### src/rtl/uart_rx_fifo.sv
// uart_rx_fifo: receive-side byte buffer behind the UART receiver.
// Captures each byte offered on the new_data/ack_data handshake into a
// first-word-fall-through FIFO. The CPU side reads the head entry and sees
// the fill level, a sticky overflow flag and a threshold interrupt.
module uart_rx_fifo #(
    parameter int unsigned DEPTH     = 16,
    parameter int unsigned THRESHOLD = 1
) (
    input  logic                         i_clk,
    input  logic                         i_rst_n,
    input  logic [7:0]                   i_rx_data,
    input  logic                         i_new_data,
    output logic                         o_ack_data,
    output logic [7:0]                   o_rd_data,
    output logic                         o_rd_valid,
    input  logic                         i_rd_en,
    input  logic                         i_clr,
    output logic [$clog2(DEPTH+1)-1:0]   o_count,
    output logic                         o_overflow,
    output logic                         o_irq
);

    localparam int unsigned PW = $clog2(DEPTH);
    localparam int unsigned CW = $clog2(DEPTH + 1);

    logic [7:0]    mem_q [DEPTH];
    logic [PW-1:0] wptr_q, wptr_d;
    logic [PW-1:0] rptr_q, rptr_d;
    logic [CW-1:0] count_q, count_d;
    logic          ack_q, ack_d;
    logic          ovf_q, ovf_d;

    logic capture;
    logic empty;
    logic full;
    logic pop;
    logic push;
    logic drop;

    // Handshake decode, push/pop qualification and next-state computation.
    always_comb begin
        capture = i_new_data && !ack_q;
        empty   = (count_q == '0);
        full    = (count_q == CW'(DEPTH));
        // A flush overrides both sides: the captured byte is still acked
        // but never stored, and it does not count as a drop.
        pop     = i_rd_en && !empty && !i_clr;
        push    = capture && (!full || pop) && !i_clr;
        drop    = capture && full && !pop && !i_clr;

        ack_d   = capture;
        wptr_d  = wptr_q;
        rptr_d  = rptr_q;
        count_d = count_q;
        ovf_d   = ovf_q;

        if (i_clr) begin
            wptr_d  = '0;
            rptr_d  = '0;
            count_d = '0;
            ovf_d   = 1'b0;
        end else begin
            if (push) wptr_d = wptr_q + PW'(1);
            if (pop)  rptr_d = rptr_q + PW'(1);
            case ({push, pop})
                2'b10:   count_d = count_q + CW'(1);
                2'b01:   count_d = count_q - CW'(1);
                default: count_d = count_q;
            endcase
            if (drop) ovf_d = 1'b1;
        end
    end

    // Control state: ack pulse, pointers, fill level and sticky overflow.
    always_ff @(posedge i_clk or negedge i_rst_n) begin
        if (!i_rst_n) begin
            ack_q   <= 1'b0;
            wptr_q  <= '0;
            rptr_q  <= '0;
            count_q <= '0;
            ovf_q   <= 1'b0;
        end else begin
            ack_q   <= ack_d;
            wptr_q  <= wptr_d;
            rptr_q  <= rptr_d;
            count_q <= count_d;
            ovf_q   <= ovf_d;
        end
    end

    // Byte storage; an entry is written only on a qualified push.
    always_ff @(posedge i_clk or negedge i_rst_n) begin
        if (!i_rst_n) begin
            for (int unsigned i = 0; i < DEPTH; i++) begin
                mem_q[i] <= '0;
            end
        end else if (push) begin
            mem_q[wptr_q] <= i_rx_data;
        end
    end

    assign o_ack_data = ack_q;
    assign o_count    = count_q;
    assign o_rd_valid = !empty;
    assign o_overflow = ovf_q;
    assign o_irq      = (count_q >= CW'(THRESHOLD));
    // Head entry falls through; forced to zero while empty so the bus
    // never sees stale data.
    assign o_rd_data  = empty ? '0 : mem_q[rptr_q];

endmodule

### config.mk
export PLATFORM = asap7
export DESIGN_NAME = uart_rx_fifo
export DESIGN_NICKNAME = d
export VERILOG_FILES = /design/src/rtl/uart_rx_fifo.sv
export SDC_FILE = /design/constraint.sdc
export NUM_CORES = 1
export LEC_CHECK = 0
export BUFFER_PORTS_ARGS = -buffer_cell BUFx2_ASAP7_75t_R
export CAP_MARGIN = 20
export CORE_ASPECT_RATIO = 0.5
export CORE_MARGIN = 0.5
export CORE_UTILIZATION = 40
export CORNER = BC
export CTS_CLUSTER_DIAMETER = 10
export CTS_CLUSTER_SIZE = 14
export DETAILED_ROUTE_END_ITERATION = 10
export RECOVER_POWER = 50
export SYNTH_ARGS = -nofsm -noshare
export SYNTH_HDL_FRONTEND = slang
export SYNTH_SLANG_ARGS = --single-unit
### constraint.sdc
# times in ps, capacitances in fF
create_clock -name i_clk -period 380 [get_ports i_clk]
set_clock_uncertainty 15 [all_clocks]
set_input_delay 76 -clock i_clk [delete_from_list [all_inputs] [get_ports i_clk]]
set_output_delay 76 -clock i_clk [all_outputs]
set_load 10 [all_outputs]
### asap7_excerpts/config.mk
# From asap7/config.mk (excerpt)
# The design's config.mk overrides what is set with ?=.
export DONT_USE_CELLS          = *x1p*_ASAP7* *xp*_ASAP7*
export DONT_USE_CELLS          += SDF* ICG*
export PLACE_DENSITY ?= 0.60
export MIN_ROUTING_LAYER       ?= M2
export MIN_CLK_ROUTING_LAYER   ?= M4
export MAX_ROUTING_LAYER       ?= M7
### asap7_excerpts/tech.lef
# From asap7/lef/asap7_tech_1x_201209.lef (excerpt)
LAYER M1
  TYPE ROUTING ;
  DIRECTION VERTICAL ;
  PITCH 0.036 ;
  WIDTH 0.018 ;
END M1
LAYER M2
  TYPE ROUTING ;
  DIRECTION HORIZONTAL ;
  WIDTH 0.018 ;
  PITCH 0.045 0.036 ;
END M2
LAYER M3
  TYPE ROUTING ;
  DIRECTION VERTICAL ;
  PITCH 0.036 ;
  WIDTH 0.018 ;
END M3
LAYER M4
  TYPE ROUTING ;
  DIRECTION HORIZONTAL ;
  PITCH 0.048 ;
  WIDTH 0.024 ;
END M4
LAYER M5
  TYPE ROUTING ;
  DIRECTION VERTICAL ;
  PITCH 0.048 ;
  WIDTH 0.024 ;
END M5
LAYER M6
  TYPE ROUTING ;
  DIRECTION HORIZONTAL ;
  PITCH 0.064 ;
  WIDTH 0.032 ;
END M6
LAYER M7
  TYPE ROUTING ;
  DIRECTION VERTICAL ;
  PITCH 0.064 ;
  WIDTH 0.032 ;
  TYPE ROUTING ;
  DIRECTION VERTICAL ;
END M7
# From asap7/lef/asap7sc7p5t_28_R_1x_220121a.lef (excerpt)
SITE asap7sc7p5t
  CLASS CORE ;
  SIZE 0.054 BY 0.270 ;
END asap7sc7p5t
### asap7_excerpts/setRC.tcl
# From asap7/setRC.tcl (excerpt)
# Resistance in kohm and capacitance in fF, per um of wire. Final timing uses extracted values instead.
set_layer_rc -layer M2 -resistance 4.62311E-02 -capacitance 1.84542E-01
set_layer_rc -layer M3 -resistance 3.63251E-02 -capacitance 1.53955E-01
set_layer_rc -layer M4 -resistance 2.03083E-02 -capacitance 1.89434E-01
set_layer_rc -layer M5 -resistance 1.93005E-02 -capacitance 1.71593E-01
set_layer_rc -layer M6 -resistance 1.18619E-02 -capacitance 1.76146E-01
set_layer_rc -layer M7 -resistance 1.25311E-02 -capacitance 1.47030E-01
set_wire_rc -signal -resistance 3.23151E-02 -capacitance 1.73323E-01
set_wire_rc -clock -resistance 5.13971E-02 -capacitance 1.44549E-01
### asap7_excerpts/cells.lib
/* Excerpt of the cell library that the flow read, with its values unchanged. It holds, for a
   selection of cell families, the type with the most instances after synthesis of the first run.
   Some cells of the worst setup path after synthesis of the first run are included. Delay tables
   are given for some arcs of that path, cut to the rows and columns near its slews and loads. All
   files have the units and conditions of the first. Everything else is left out. */
/* asap7/lib/NLDM/asap7sc7p5t_INVBUF_RVT_FF_nldm_220122.lib.gz */
library (asap7sc7p5t_INVBUF_RVT_FF_nldm_211120) {
  delay_model : table_lookup;
  capacitive_load_unit (1,ff);
  leakage_power_unit : "1pW";
  time_unit : "1ps";
  voltage_unit : "1V";
  input_threshold_pct_fall : 50;
  input_threshold_pct_rise : 50;
  nom_temperature : 0;
  nom_voltage : 0.77;
  output_threshold_pct_fall : 50;
  output_threshold_pct_rise : 50;
  slew_lower_threshold_pct_fall : 10;
  slew_lower_threshold_pct_rise : 10;
  slew_upper_threshold_pct_fall : 90;
  slew_upper_threshold_pct_rise : 90;
  operating_conditions (PVT_0P77V_0C) {
    process : 1;
    temperature : 0;
    voltage : 0.77;
  }
  lu_table_template (delay_template_7x7_x1) {
    variable_1 : input_net_transition;
    variable_2 : total_output_net_capacitance;
  }
  cell (BUFx2_ASAP7_75t_R) {
    area : 0.0729;
    pin (Y) {
      direction : output;
      function : "A";
      max_capacitance : 92.16;
      timing () {
        related_pin : "A";
        timing_sense : positive_unate;
        timing_type : combinational;
        cell_rise (delay_template_7x7_x1) {
          index_1 ("5, 10, 20, 40, 80");
          index_2 ("1.44, 2.88, 5.76, 11.52");
          values ( \
            "12.833, 15.1458, 19.2469, 27.0069", \
            "14.375, 16.6819, 20.7855, 28.5441", \
            "17.1077, 19.4002, 23.4934, 31.2509", \
            "20.8177, 23.184, 27.2907, 35.1222", \
            "25.6039, 28.1015, 32.3042, 40.0777" \
          );
        }
      }
    }
    pin (A) {
      direction : input;
      capacitance : 0.577042;
    }
  }
}
/* asap7/lib/NLDM/asap7sc7p5t_OA_RVT_FF_nldm_211120.lib.gz */
library (asap7sc7p5t_OA_RVT_FF_nldm_211120) {
  lu_table_template (delay_template_7x7_x1) {
    variable_1 : input_net_transition;
    variable_2 : total_output_net_capacitance;
  }
  cell (OA21x2_ASAP7_75t_R) {
    area : 0.10206;
    leakage_power () {
      value : 118.393;
    }
    pin (Y) {
      direction : output;
      function : "(A1 * B) + (A2 * B)";
      max_capacitance : 92.16;
      timing () {
        related_pin : "A1";
        timing_sense : positive_unate;
        timing_type : combinational;
        cell_fall (delay_template_7x7_x1) {
          index_1 ("5, 10, 20");
          index_2 ("5.76, 11.52");
          values ( \
            "23.5925, 30.8285", \
            "24.6566, 31.9028", \
            "26.8179, 34.0033" \
          );
        }
      }
    }
    pin (A1) {
      direction : input;
      capacitance : 0.618357;
    }
    pin (A2) {
      direction : input;
      capacitance : 0.64849;
    }
    pin (B) {
      direction : input;
      capacitance : 0.636321;
    }
  }
}
/* asap7/lib/NLDM/asap7sc7p5t_SIMPLE_RVT_FF_nldm_211120.lib.gz */
library (asap7sc7p5t_SIMPLE_RVT_FF_nldm_250407) {
  lu_table_template (delay_template_7x7) {
    variable_1 : input_net_transition;
    variable_2 : total_output_net_capacitance;
  }
  cell (AND3x1_ASAP7_75t_R) {
    area : 0.08748;
    pin (Y) {
      direction : output;
      function : "(A * B * C)";
      max_capacitance : 46.08;
      timing () {
        related_pin : "C";
        timing_sense : positive_unate;
        timing_type : combinational;
        cell_fall (delay_template_7x7) {
          index_1 ("5, 10, 20");
          index_2 ("0.72, 1.44");
          values ( \
            "11.4215, 13.3751", \
            "13.1027, 15.0537", \
            "15.9746, 17.9579" \
          );
        }
      }
    }
    pin (A) {
      direction : input;
      capacitance : 0.653322;
    }
    pin (B) {
      direction : input;
      capacitance : 0.612447;
    }
    pin (C) {
      direction : input;
      capacitance : 0.645417;
    }
  }
  cell (NAND2x1_ASAP7_75t_R) {
    area : 0.08748;
    cell_leakage_power : 73.0228;
    leakage_power () {
      value : 73.0228;
    }
    pin (Y) {
      direction : output;
      function : "(!A) + (!B)";
      max_capacitance : 46.08;
      timing () {
        related_pin : "B";
        timing_sense : negative_unate;
        timing_type : combinational;
        cell_fall (delay_template_7x7) {
          index_1 ("20, 40, 80");
          index_2 ("0.72, 1.44");
          values ( \
            "7.52647, 9.95867", \
            "9.01385, 12.2779", \
            "10.4924, 14.7092" \
          );
        }
      }
    }
    pin (A) {
      direction : input;
      capacitance : 1.07898;
    }
    pin (B) {
      direction : input;
      capacitance : 1.08055;
    }
  }
  cell (OR3x1_ASAP7_75t_R) {
    area : 0.08748;
    pin (Y) {
      direction : output;
      function : "(A) + (B) + (C)";
      max_capacitance : 46.08;
      timing () {
        related_pin : "C";
        timing_sense : positive_unate;
        timing_type : combinational;
        cell_fall (delay_template_7x7) {
          index_1 ("5, 10");
          index_2 ("0.72, 1.44");
          values ( \
            "19.7481, 22.3152", \
            "20.6325, 23.1986" \
          );
        }
      }
    }
    pin (A) {
      direction : input;
      capacitance : 0.653695;
    }
    pin (B) {
      direction : input;
      capacitance : 0.613187;
    }
    pin (C) {
      direction : input;
      capacitance : 0.646268;
    }
  }
}
/* asap7/lib/NLDM/asap7sc7p5t_SEQ_RVT_FF_nldm_220123.lib */
library (asap7sc7p5t_SEQ_RVT_FF_nldm_220123) {
  cell (DFFASRHQNx1_ASAP7_75t_R) {
    area : 0.37908;
    leakage_power () {
      value : 190.671;
    }
    pin (QN) {
      direction : output;
      function : "IQN";
      max_capacitance : 46.08;
    }
    pin (CLK) {
      direction : input;
      capacitance : 0.503152;
    }
    pin (D) {
      direction : input;
      capacitance : 0.623429;
    }
    pin (RESETN) {
      direction : input;
      capacitance : 0.802909;
    }
    pin (SETN) {
      direction : input;
      capacitance : 1.16446;
    }
    ff (IQN,IQNN) {
      clear : "!SETN";
      clocked_on : "CLK";
      next_state : "!D";
      preset : "!RESETN";
    }
  }
}
# Cells and area after synthesis of the first run, for the excerpt's cell types
[synth_cells_by_type]
columns = ["cell", "n", "area_um2"]
rows = [
  ["NAND2x1", 203, 17.758],
  ["DFFASRHQNx1", 143, 54.208],
  ["OA21x2", 139, 14.186],
  ["BUFx2", 48, 3.499],
  ["OR3x1", 35, 3.062],
  ["AND3x1", 22, 1.925],
  ["types not in the excerpt (26)", 242, 22.482],
  ["total", 832, 117.121],
]

# Slew, load and delay along the worst setup path after synthesis of the first run
# Ideal clock, no wire load.
[synth_launch]
path_type = "reg2out"
launch_clk_at_ps = 0.0
[synth_arcs]
columns = ["cell", "arc", "edges", "input_slew_ps", "load_fF", "cell_delay_ps"]
rows = [
  ["DFFASRHQNx1", "CLK->QN", "rise->rise", 0.0, 0.58, 34.7],
  ["BUFx2", "A->Y", "rise->rise", 12.5, 2.89, 17.4],
  ["BUFx2", "A->Y", "rise->rise", 11.8, 6.27, 22.0],
  ["BUFx2", "A->Y", "rise->rise", 21.5, 10.79, 30.6],
  ["NAND2x1", "B->Y", "rise->fall", 34.8, 0.44, 7.4],
  ["OA211x2", "C->Y", "fall->fall", 10.2, 0.65, 27.1],
  ["OR3x1", "C->Y", "fall->fall", 9.2, 0.63, 20.2],
  ["AND3x1", "C->Y", "fall->fall", 8.2, 0.62, 12.2],
  ["OA21x2", "A1->Y", "fall->fall", 5.9, 10.00, 29.1],
]
[synth_capture]
t_arrival_ps = 200.7
required_ps = 289.0
slack_ps = 88.3

==> metrics, run 1 <==
largest cells by area after synthesis DFFASRHQNx1, NAND2x1, OA21x2, OA211x2, INVx1; GPL Wtd Cong between 0.5 and 0.6; Die X approximately 25 um; TritonCTS clock tree built; DIE HEIGHT roughly 13 um; most frequent cells in the layout NAND2x1, DFFASRHQNx1, TIEHIx1; CORE AREA 287 um^2; Layout area overhead 11.6%; Initial Utilization a little over 40%; num rows 44; clk buf depth 2; Synth cell types 32; TritonCTS Buffers 17; cell area power density between 15000 and 20000 mW/mm^2; count of final hold-check violations 0; critical path fanouts, max 42; ant diodes 0; GR Util All Layers 9.72%; NumNets Final roughly 970; total iterations of the first detailed-routing run 4; leakage 80.2 nW; worst min path class in2async; Hold WS about 10 ps; root buffer cell BUFx8; area share of the largest cell type after synthesis between 40% and 50%; Post-Route WL between 2 and 3 mm; grt total ovfl 0; Detail Route Antenna Nets 0; Tightest Pin Transition between 150 and 200 ps; largest net degree at the start of global routing 85; number of DRC markers in iteration 0 roughly 160; main flop type after synthesis DFFASRHQNx1; minimum clock period 374 ps; asr flop ratio synth 100%; DRC Markers 0; # H-tree levels 4; post-synthesis average cell area between 0.1 and 0.15 um^2; Avg WL per Cell ~2.5 um; endpoint type of the worst setup path primary output; Max VDD drop roughly 5500 uV; number of clock sinks between 100 and 150; Crit path arrival time roughly 280 ps; TNS Setup 0 ps; I/O Buffers 29; DIE AREA 330 um^2; filler instances about 1.4k; first-pass GRT wire length around 3.9 mm; Slew HR between 50% and 60%; clock slew at reported path FFs approximately 10 ps; final setup vio count 0; placed cell area approximately 120 um^2; via count about 8.2k; fin. max-slew vios 0; clock latency at the later pin of the worst-skew pair slightly above 60 ps; top cell type by total area after synthesis DFFASRHQNx1; Fmax around 2.7 GHz; cts hold-fix bufs 0; Setup CP Type reg2out; layout cell share with drive strength beyond 1 around a third; sequential area share after synthesis between 40% and 50%; commonest non-fill, non-tap cell in the layout NAND2x1; Ys Warns 1; number of global-route vias before repair around 7.1k; fin crit share between 90% and 100%; Max-Cap Viols 0; Critical Path RT between 200 and 300 ps; unrepaired setup endpoints after global routing no; fin area about 130 um^2; vias per cell 7.75; flops & latches, synth 143; synthesized area approximately 120 um^2; Worst setup SP type flip-flop; Synth Instances approximately 830; outcome completed; HPWL after detailed placement roughly 1.6 mm; I/O pin cnt 30
[report_power, final]
group / switching (mW) / internal [mW] / total (mW) / leakage (nW)
logic: 0.451 / 0.330 / 0.781 / 54.7
registers: 0.0461 / 0.550 / 0.596 / 18.1
clock network: 0.253 / 0.562 / 0.815 / 7.46
total: 0.750 / 1.44 / 2.19 / 80.2
[repair_timing]
item / in CTS / in global routing
setup buffers: 0 / 2
setup endpoints to repair: 0 / 8
resized for setup: 0 / 15
endpoints found under the hold margin: 0 / 0
[metal layers]
metal	routed length [um]	GRT usage, %	vias up
M6	0	0	0
M4	233	2.24	64
M7	0	0	-
M2	1110	24.7	4767
M1	-	-	2885
M3	1200	18.2	510
M5	54	2.46	0
[stage by stage]
step	instances	util [%]	worst slack, ps	total power [mW]
3_5_place_dp	1025	42.6	73.2	1.33
2_1_floorplan	974	-	88.3	1.24
4_1_cts	1057	45.2	8.22	2.14
3_3_place_gp	1025	42.6	74.2	1.33
6_report	1061	45.6	6.27	2.19
5_1_grt	1061	45.6	0.285	2.24
[worst max-delay path, cell delays in order, from the launching register on]
cell and delay (ps):
DFFASRHQNx1 41, BUFx6f 17, BUFx3 15, BUFx16f 19, NAND2x1 8, OA211x2 26, OR3x1 26, AND3x1 17
OA21x2 19, BUFx3 21
[cell families after synthesis]
| group | Yosys count | share of synthesized area [%] |
|---|---|---|
| buffers and inverters | 159 | 9.29 |
| other | 1 | 0.0373 |
| and+or+nand+nor | 303 | 23.2 |
| DFF | 143 | 46.3 |
| xor gates and xnor gates | 5 | 0.685 |
| AOI/OAI and AO/OA | 221 | 20.5 |
[synthesized netlist by cell type (4+ instances only)]
| library cell | n |
|---|---|
| OR4x1 | 14 |
| XNOR2x2 | 5 |
| OR3x1 | 35 |
| OA211x2 | 68 |
| BUFx6f | 16 |
| DFFASRHQNx1 | 143 |
| OR2x2 | 6 |
| OR5x1 | 9 |
| BUFx2 | 48 |
| AND3x1 | 22 |
| OA21x2 | 139 |
| AND2x2 | 5 |
| NAND2x1 | 203 |
| BUFx3 | 10 |
| INVx1 | 82 |
| OAI21x1 | 4 |
[state kept, by name, indices dropped and copies added, names as in the netlist]
name and cells:
o_overflow 1, o_count 5, rptr_q 4, wptr_q 4, o_ack_data 1, mem_q 128
[worst paths after layout]
path	start	end	slack, ps	cells past startpoint
worst max-delay path	rptr_q[0]	o_rd_data[2]	6	9
worst min-delay path	i_rst_n	mem_q[71]	10	1
worst max register to register	o_count[0]	mem_q[49]	82	5
worst min register to register	mem_q[103]	mem_q[103]	33	2
max in group asynchronous	i_rst_n	mem_q[33]	220	2
min in group i_clk	i_clr	o_count[2]	19	2
[area by class of cell]
type / count / area [um^2] / area share, %
Tap cell: 88 / 2.57 / 1.96
Tie cell: 143 / 6.25 / 4.78
Multi-Input combinational cell: 529 / 52.2 / 39.9
Clock inverter: 1 / 0.0729 / 0.0558
Timing Repair Buffer: 43 / 4.21 / 3.22
Clock buffer: 31 / 7.60 / 5.81
Inverter: 83 / 3.63 / 2.78
Sequential cell: 143 / 54.2 / 41.5
No activity file was read; power rests on OpenSTA's default activity.
==> run 2: changes to the inputs <==
--- a/config.mk
+++ b/config.mk
@@ -9,7 +9,7 @@
 export CAP_MARGIN = 20
 export CORE_ASPECT_RATIO = 0.5
 export CORE_MARGIN = 0.5
-export CORE_UTILIZATION = 40
+export CORE_UTILIZATION = 45
 export CORNER = BC
 export CTS_CLUSTER_DIAMETER = 10
 export CTS_CLUSTER_SIZE = 14
==> run 2 against run 1 <==
  * Sequential cell count stayed put
  * Fmax is 1.3% higher
  * Global-route usage is 0.99 points higher
  * Final cell count is 0.38% lower
  * Largest cell class unchanged
==> metrics, run 2 (synthesized netlist as in run 1, its figures left out) <==
layer with the highest usage M2 (unchanged); DIE AREA 295 um^2 (was 330 um^2); Tightest Pin Transition 207 ps (was 157 ps); GPL Wtd Cong 0.536 (was 0.596); Max VDD drop 5850 uV (was 5520 uV); DRC Markers 0 (unchanged); worst min path class in2reg (was in2async); fin. max-slew vios 0 (unchanged); NumNets Final 973 (unchanged); ant diodes 0 (unchanged); Die X 23.8 um (was 25.2 um); M2 Use GR 28.7% (was 24.7%); most frequent cells in the layout NAND2x1, DFFASRHQNx1, TIEHIx1 (unchanged); count of final hold-check violations 0 (unchanged); Max-Cap Viols 0 (unchanged); clock latency at the later pin of the worst-skew pair 61 ps (about the same); Slew HR 35.4% (was 51.0%); number of DRC markers in iteration 0 253 (was 158); number of global-route vias before repair 6801 (was 7131); Layout area overhead 10.3% (was 11.6%); Top reg by flops mem_q (unchanged); DIE HEIGHT 12.4 um (was 13.1 um); TritonCTS Buffers 17 (unchanged); # H-tree levels 4 (unchanged); HPWL after detailed placement 1.58 mm (was 1.63 mm); Fmax 2.71 GHz (was 2.68 GHz); leakage 77.9 nW (was 80.2 nW); unrepaired setup endpoints after global routing no (unchanged); Setup CP Type reg2out (unchanged); endpoint type of the worst setup path primary output (unchanged); outcome completed (unchanged); final setup vio count 0 (unchanged); root buffer cell BUFx8 (unchanged); largest net degree at the start of global routing 60 (was 85); I/O pin cnt 30 (unchanged); cell area power density 16200 mW/mm^2 (was 16800 mW/mm^2); GR Layer Usage M4 3.10% (was 2.24%); TNS Setup 0 ps (unchanged); max reg flops 128 (unchanged); Initial Utilization 45.4% (was 40.8%); clock slew at reported path FFs 10 ps (about the same); total iterations of the first detailed-routing run 5 (was 4); grt total ovfl 0 (unchanged); Post-Route WL 2.48 mm (was 2.60 mm); Layout Utilization 50.1% (was 45.6%); number of clock sinks 143 (unchanged); Critical Path RT 289 ps (about the same); M3 usage 18.6% (was 18.2%); Crit path arrival time 278 ps (was 283 ps); commonest non-fill, non-tap cell in the layout NAND2x1 (unchanged); post_cts resized 0 (unchanged); Avg WL per Cell 2.35 um (was 2.45 um); vias per cell 7.66 (was 7.75); Worst setup SP type flip-flop (unchanged); first-pass GRT wire length 3.82 mm (was 3.91 mm); total power 2.09 mW (was 2.19 mW); CORE AREA 258 um^2 (was 287 um^2); clk buf depth 2 (unchanged); minimum clock period 369 ps (was 374 ps); layout cell share with drive strength beyond 1 31.0% (was 31.4%); Detail Route Antenna Nets 0 (unchanged); GR Util All Layers 10.7% (was 9.72%); fin crit share 97.1% (was 98.4%); critical path fanouts, max 52 (was 42); TritonCTS clock tree built (unchanged); I/O Buffers 29 (unchanged); via count 8097 (was 8226); num rows 42 (was 44)
## run 2: layout make-up
type                       count  area (um^2)
timing repair buffer          43         3.41
inverter                      83         3.63
tie                          143         6.25
sequential                   143         54.2
clock buffer                  25         6.68
clock inverter                 7        0.569
tap                           84         2.45
fill                        1355          129
multi-input combinational    529         52.0
## run 2: final timing paths
kind                            cells past startpoint            to  slack [ps]  startpoint
worst max-delay path                                8  o_rd_data[5]          11   rptr_q[0]
worst min-delay path                                2    o_count[2]          20       i_clr
worst max register to register                      5    mem_q[118]          77  o_count[0]
worst min register to register                      2     mem_q[18]          33   mem_q[18]
max in group asynchronous                           2     mem_q[68]         178     i_rst_n
min in group asynchronous                           1    o_ack_data          26     i_rst_n
## run 2: report_power, final
group | internal, mW | switching, mW | total, mW
Sequential | 0.550 | 0.0465 | 0.597
Combinational | 0.293 | 0.433 | 0.726
Clock | 0.505 | 0.268 | 0.773
## run 2: repair_timing
| action | 4_1_cts | 5_1_grt |
|---|---|---|
| setup buffers | 0 | 1 |
| endpoints found under the hold margin | 0 | 0 |
| endpoints found under the setup margin | 0 | 7 |
| hold buffers | 0 | 0 |
## run 2: per-stage QoR
stage,instances,area [um^2],worst slack [ps],hold slack (ps)
finish,1057,129,11.1,20.5
global route,1057,129,1.57,18.6
CTS,1056,129,6.48,15.5
detailed placement,1024,122,69.4,32.8
global placement,1024,122,70.7,32.8
floorplan,974,123,88.3,31.5
## run 2: critical path, stage by stage (launching register included)
cell	delay [ps]
DFFASRHQNx1	43
BUFx6f	17
BUFx6f	29
NAND2x1	9
OA211x2	29
OR3x1	21
AND3x1	14
OA21x2	17
BUFx2	25
## run 2: routing by layer
metal	part of all wire [%]	up-vias	wire, um
M4	9.0	51	223
M1	-	2885	-
M7	0	-	0
M5	2.0	2	50
M6	0.36	0	9
M3	44	474	1100
M2	44	4685	1100
==> run 3: changes to the inputs <==
--- a/config.mk
+++ b/config.mk
@@ -8,7 +8,6 @@
 export BUFFER_PORTS_ARGS = -buffer_cell BUFx2_ASAP7_75t_R
 export CAP_MARGIN = 20
 export CORE_ASPECT_RATIO = 0.5
-export CORE_MARGIN = 0.5
 export CORE_UTILIZATION = 45
 export CORNER = BC
 export CTS_CLUSTER_DIAMETER = 10
@@ -18,3 +17,4 @@
 export SYNTH_ARGS = -nofsm -noshare
 export SYNTH_HDL_FRONTEND = slang
 export SYNTH_SLANG_ARGS = --single-unit
+export TNS_END_PERCENT = 5
==> run 3 against run 2 <==
  * Cell area rose by 0.32%
  * Worst setup slack got worse by 7.3 ps
  * Non-clock buffer count is 1 higher
  * Sequential cell count unchanged
  * Clock power down 2%
  * Via count up 0.65%
  * Hold slack gained 2.9 ps
  * Fmax decreased by 1.9%
  * Total power up 0.89%
  * Global-route usage decreased by 0.91 points
  * Core utilization increased by 1.3 points
  * Critical endpoint unchanged
  * Largest power group unchanged
  * Highest routed layer is now M5
==> metrics, run 3 (synthesized netlist as in run 1, its figures left out) <==
final setup vio count 0 (unchanged); outcome completed (unchanged); max incr delay on CP 41 ps (was 43 ps); clock latency at the later pin of the worst-skew pair 60 ps (was 61 ps); Hold Crit Start i_clr (unchanged); Top reg by flops mem_q (unchanged); NumNets Final 974 (was 973); fin crit share 99.0% (was 97.1%); DIE HEIGHT 13.4 um (was 12.4 um); first-pass GRT wire length 4.00 mm (was 3.82 mm); via count 8150 (was 8097); ant diodes 0 (unchanged); largest net degree at the start of global routing 55 (was 60); DRC Markers 0 (unchanged); clk buf depth 2 (unchanged); fin area 130 um^2 (was 129 um^2); Crit path max-delay family buffers and inverters (unchanged); fin. max-slew vios 0 (unchanged); Detail Route Antenna Nets 0 (unchanged); root buffer cell BUFx8 (unchanged); placed cell area 122 um^2 (about the same); total iterations of the first detailed-routing run 4 (was 5); max reg flops 128 (unchanged); commonest non-fill, non-tap cell in the layout NAND2x1 (unchanged); # H-tree levels 4 (unchanged); Setup WS post-layout 3.74 ps (was 11.1 ps); GPL Wtd Cong 0.577 (was 0.536); critical path fanouts, max 31 (was 52); DIE AREA 333 um^2 (was 295 um^2); number of clock sinks 143 (unchanged); HPWL after detailed placement 1.68 mm (was 1.58 mm); vias per cell 7.73 (was 7.66); number of DRC markers in iteration 0 294 (was 253); Hold Path End o_count[2] (unchanged); Avg WL per Cell 2.47 um (was 2.35 um); CORE AREA 252 um^2 (was 258 um^2); GR Util All Layers 9.80% (was 10.7%); Critical Path RT 289 ps (about the same); count of final hold-check violations 0 (unchanged); minimum clock period 376 ps (was 369 ps); grt total ovfl 0 (unchanged); Layout area overhead 10.6% (was 10.3%); endpoint type of the worst setup path primary output (unchanged); Cells on Worst Hold Path 2 (unchanged); TritonCTS Buffers 17 (unchanged); Reg2Reg Capture Point mem_q[56] (was mem_q[118]); WP buf/inv 3 (unchanged); worst-path cell chain BUFx10 -> BUFx12f -> NAND2x1 -> OA211x2 -> OR3x1 -> AND3x1 -> OA21x2 -> BUFx2 (was BUFx6f -> BUFx6f -> NAND2x1 -> OA211x2 -> OR3x1 -> AND3x1 -> OA21x2 -> BUFx2); number of global-route vias before repair 6971 (was 6801); Worst setup SP type flip-flop (unchanged); Max-Cap Viols 0 (unchanged); Setup CP Type reg2out (unchanged); Post-Route WL 2.61 mm (was 2.48 mm); leakage 78.9 nW (was 77.9 nW); most frequent cells in the layout NAND2x1, DFFASRHQNx1, TIEHIx1 (unchanged); Crit path arrival time 285 ps (was 278 ps); Die X 24.8 um (was 23.8 um); flop2flop setup slack 76 ps (was 77 ps); cts hold-fix bufs 0 (unchanged); I/O pin cnt 30 (unchanged); pre-CTS WS 68.6 ps (was 69.4 ps); Initial Utilization 46.4% (was 45.4%); clock slew at reported path FFs 9 ps (was 10 ps); TritonCTS clock tree built (unchanged); cells on worst reg2reg path 5 (unchanged); I/O Buffers 29 (unchanged); worst min path class in2reg (unchanged); cell area power density 16300 mW/mm^2 (was 16200 mW/mm^2); TNS Setup 0 ps (unchanged); Fmax 2.66 GHz (was 2.71 GHz); Reg-to-Reg Start o_count[0] (unchanged); Tightest Pin Transition 227 ps (was 207 ps); Max VDD drop 6870 uV (was 5850 uV); CP max-delay cell DFFASRHQNx1 (unchanged); num rows 41 (was 42); Slew HR 29.1% (was 35.4%); unrepaired setup endpoints after global routing no (unchanged); layout cell share with drive strength beyond 1 31.0% (unchanged)
[run 3: cell count changes in the layout (fill, tap and decap cells not counted), moves of 2 or more]
| cell | previous run | this run |
|---|---|---|
| INVx5 | 0 | 3 |
| BUFx12f | 0 | 2 |
| INVx4 | 4 | 0 |
| BUFx3 | 9 | 6 |
[run 3: per-stage QoR]
step                total power, mW  cells  hold WS [ps]  util, %
global placement               1.34   1024          33.0     48.4
finish                         2.11   1055          23.3     51.4
CTS                            2.10   1055          18.3     51.2
detailed placement             1.34   1024          32.8     48.4
floorplan                      1.24    974          31.5        -
global route                   2.17   1055          19.5     51.4
[run 3: per-layer routing]
layer  wire (um)  GRT usage, %  vias to the layer above
M6             0             0                        0
M3          1180          17.5                      480
M5            46          1.97                        0
M1             -             -                     2886
M4           251          3.10                       49
M2          1130          25.9                     4735
M7             0             0                        -
[run 3: how the worst max path moves through the flow]
stage	slack, ps	cells past startpoint	endpoint	start
2_1_floorplan	88	8	o_rd_data[5]	rptr_q[0]
6_report	4	8	o_rd_data[5]	rptr_q[0]
3_5_place_dp	69	8	o_rd_data[7]	rptr_q[0]
3_3_place_gp	68	8	o_rd_data[7]	rptr_q[0]
5_1_grt	0.4	8	o_rd_data[0]	rptr_q[0]
4_1_cts	3	8	o_rd_data[7]	rptr_q[0]
[run 3: worst register-to-register path, stage by stage, from the launching register on]
cell and delay (ps):
DFFASRHQNx1 64, AND4x1 33, OA211x2 43, OR5x1 76, NAND2x1 39, OA21x2 19
[run 3: final cells by class]
cell class                 instances  area [um^2]
clock buffer                      24         6.50
clock inverter                     7        0.598
fill                            1328          123
inverter                          83         3.63
multi-input combinational        529         52.0
sequential                       143         54.2
tap                               82         2.39
tie                              143         6.25
timing repair buffer              44         4.02
[run 3: timing repair]
item,in CTS,in global routing
setup endpoints to repair,0,8
resized for setup,0,10
setup buffers,0,0
[run 3: where the power goes]
group	switching [mW]	internal [mW]	total [mW]
Clock	0.267	0.495	0.761
Sequential	0.0456	0.551	0.596
Combinational	0.446	0.310	0.756
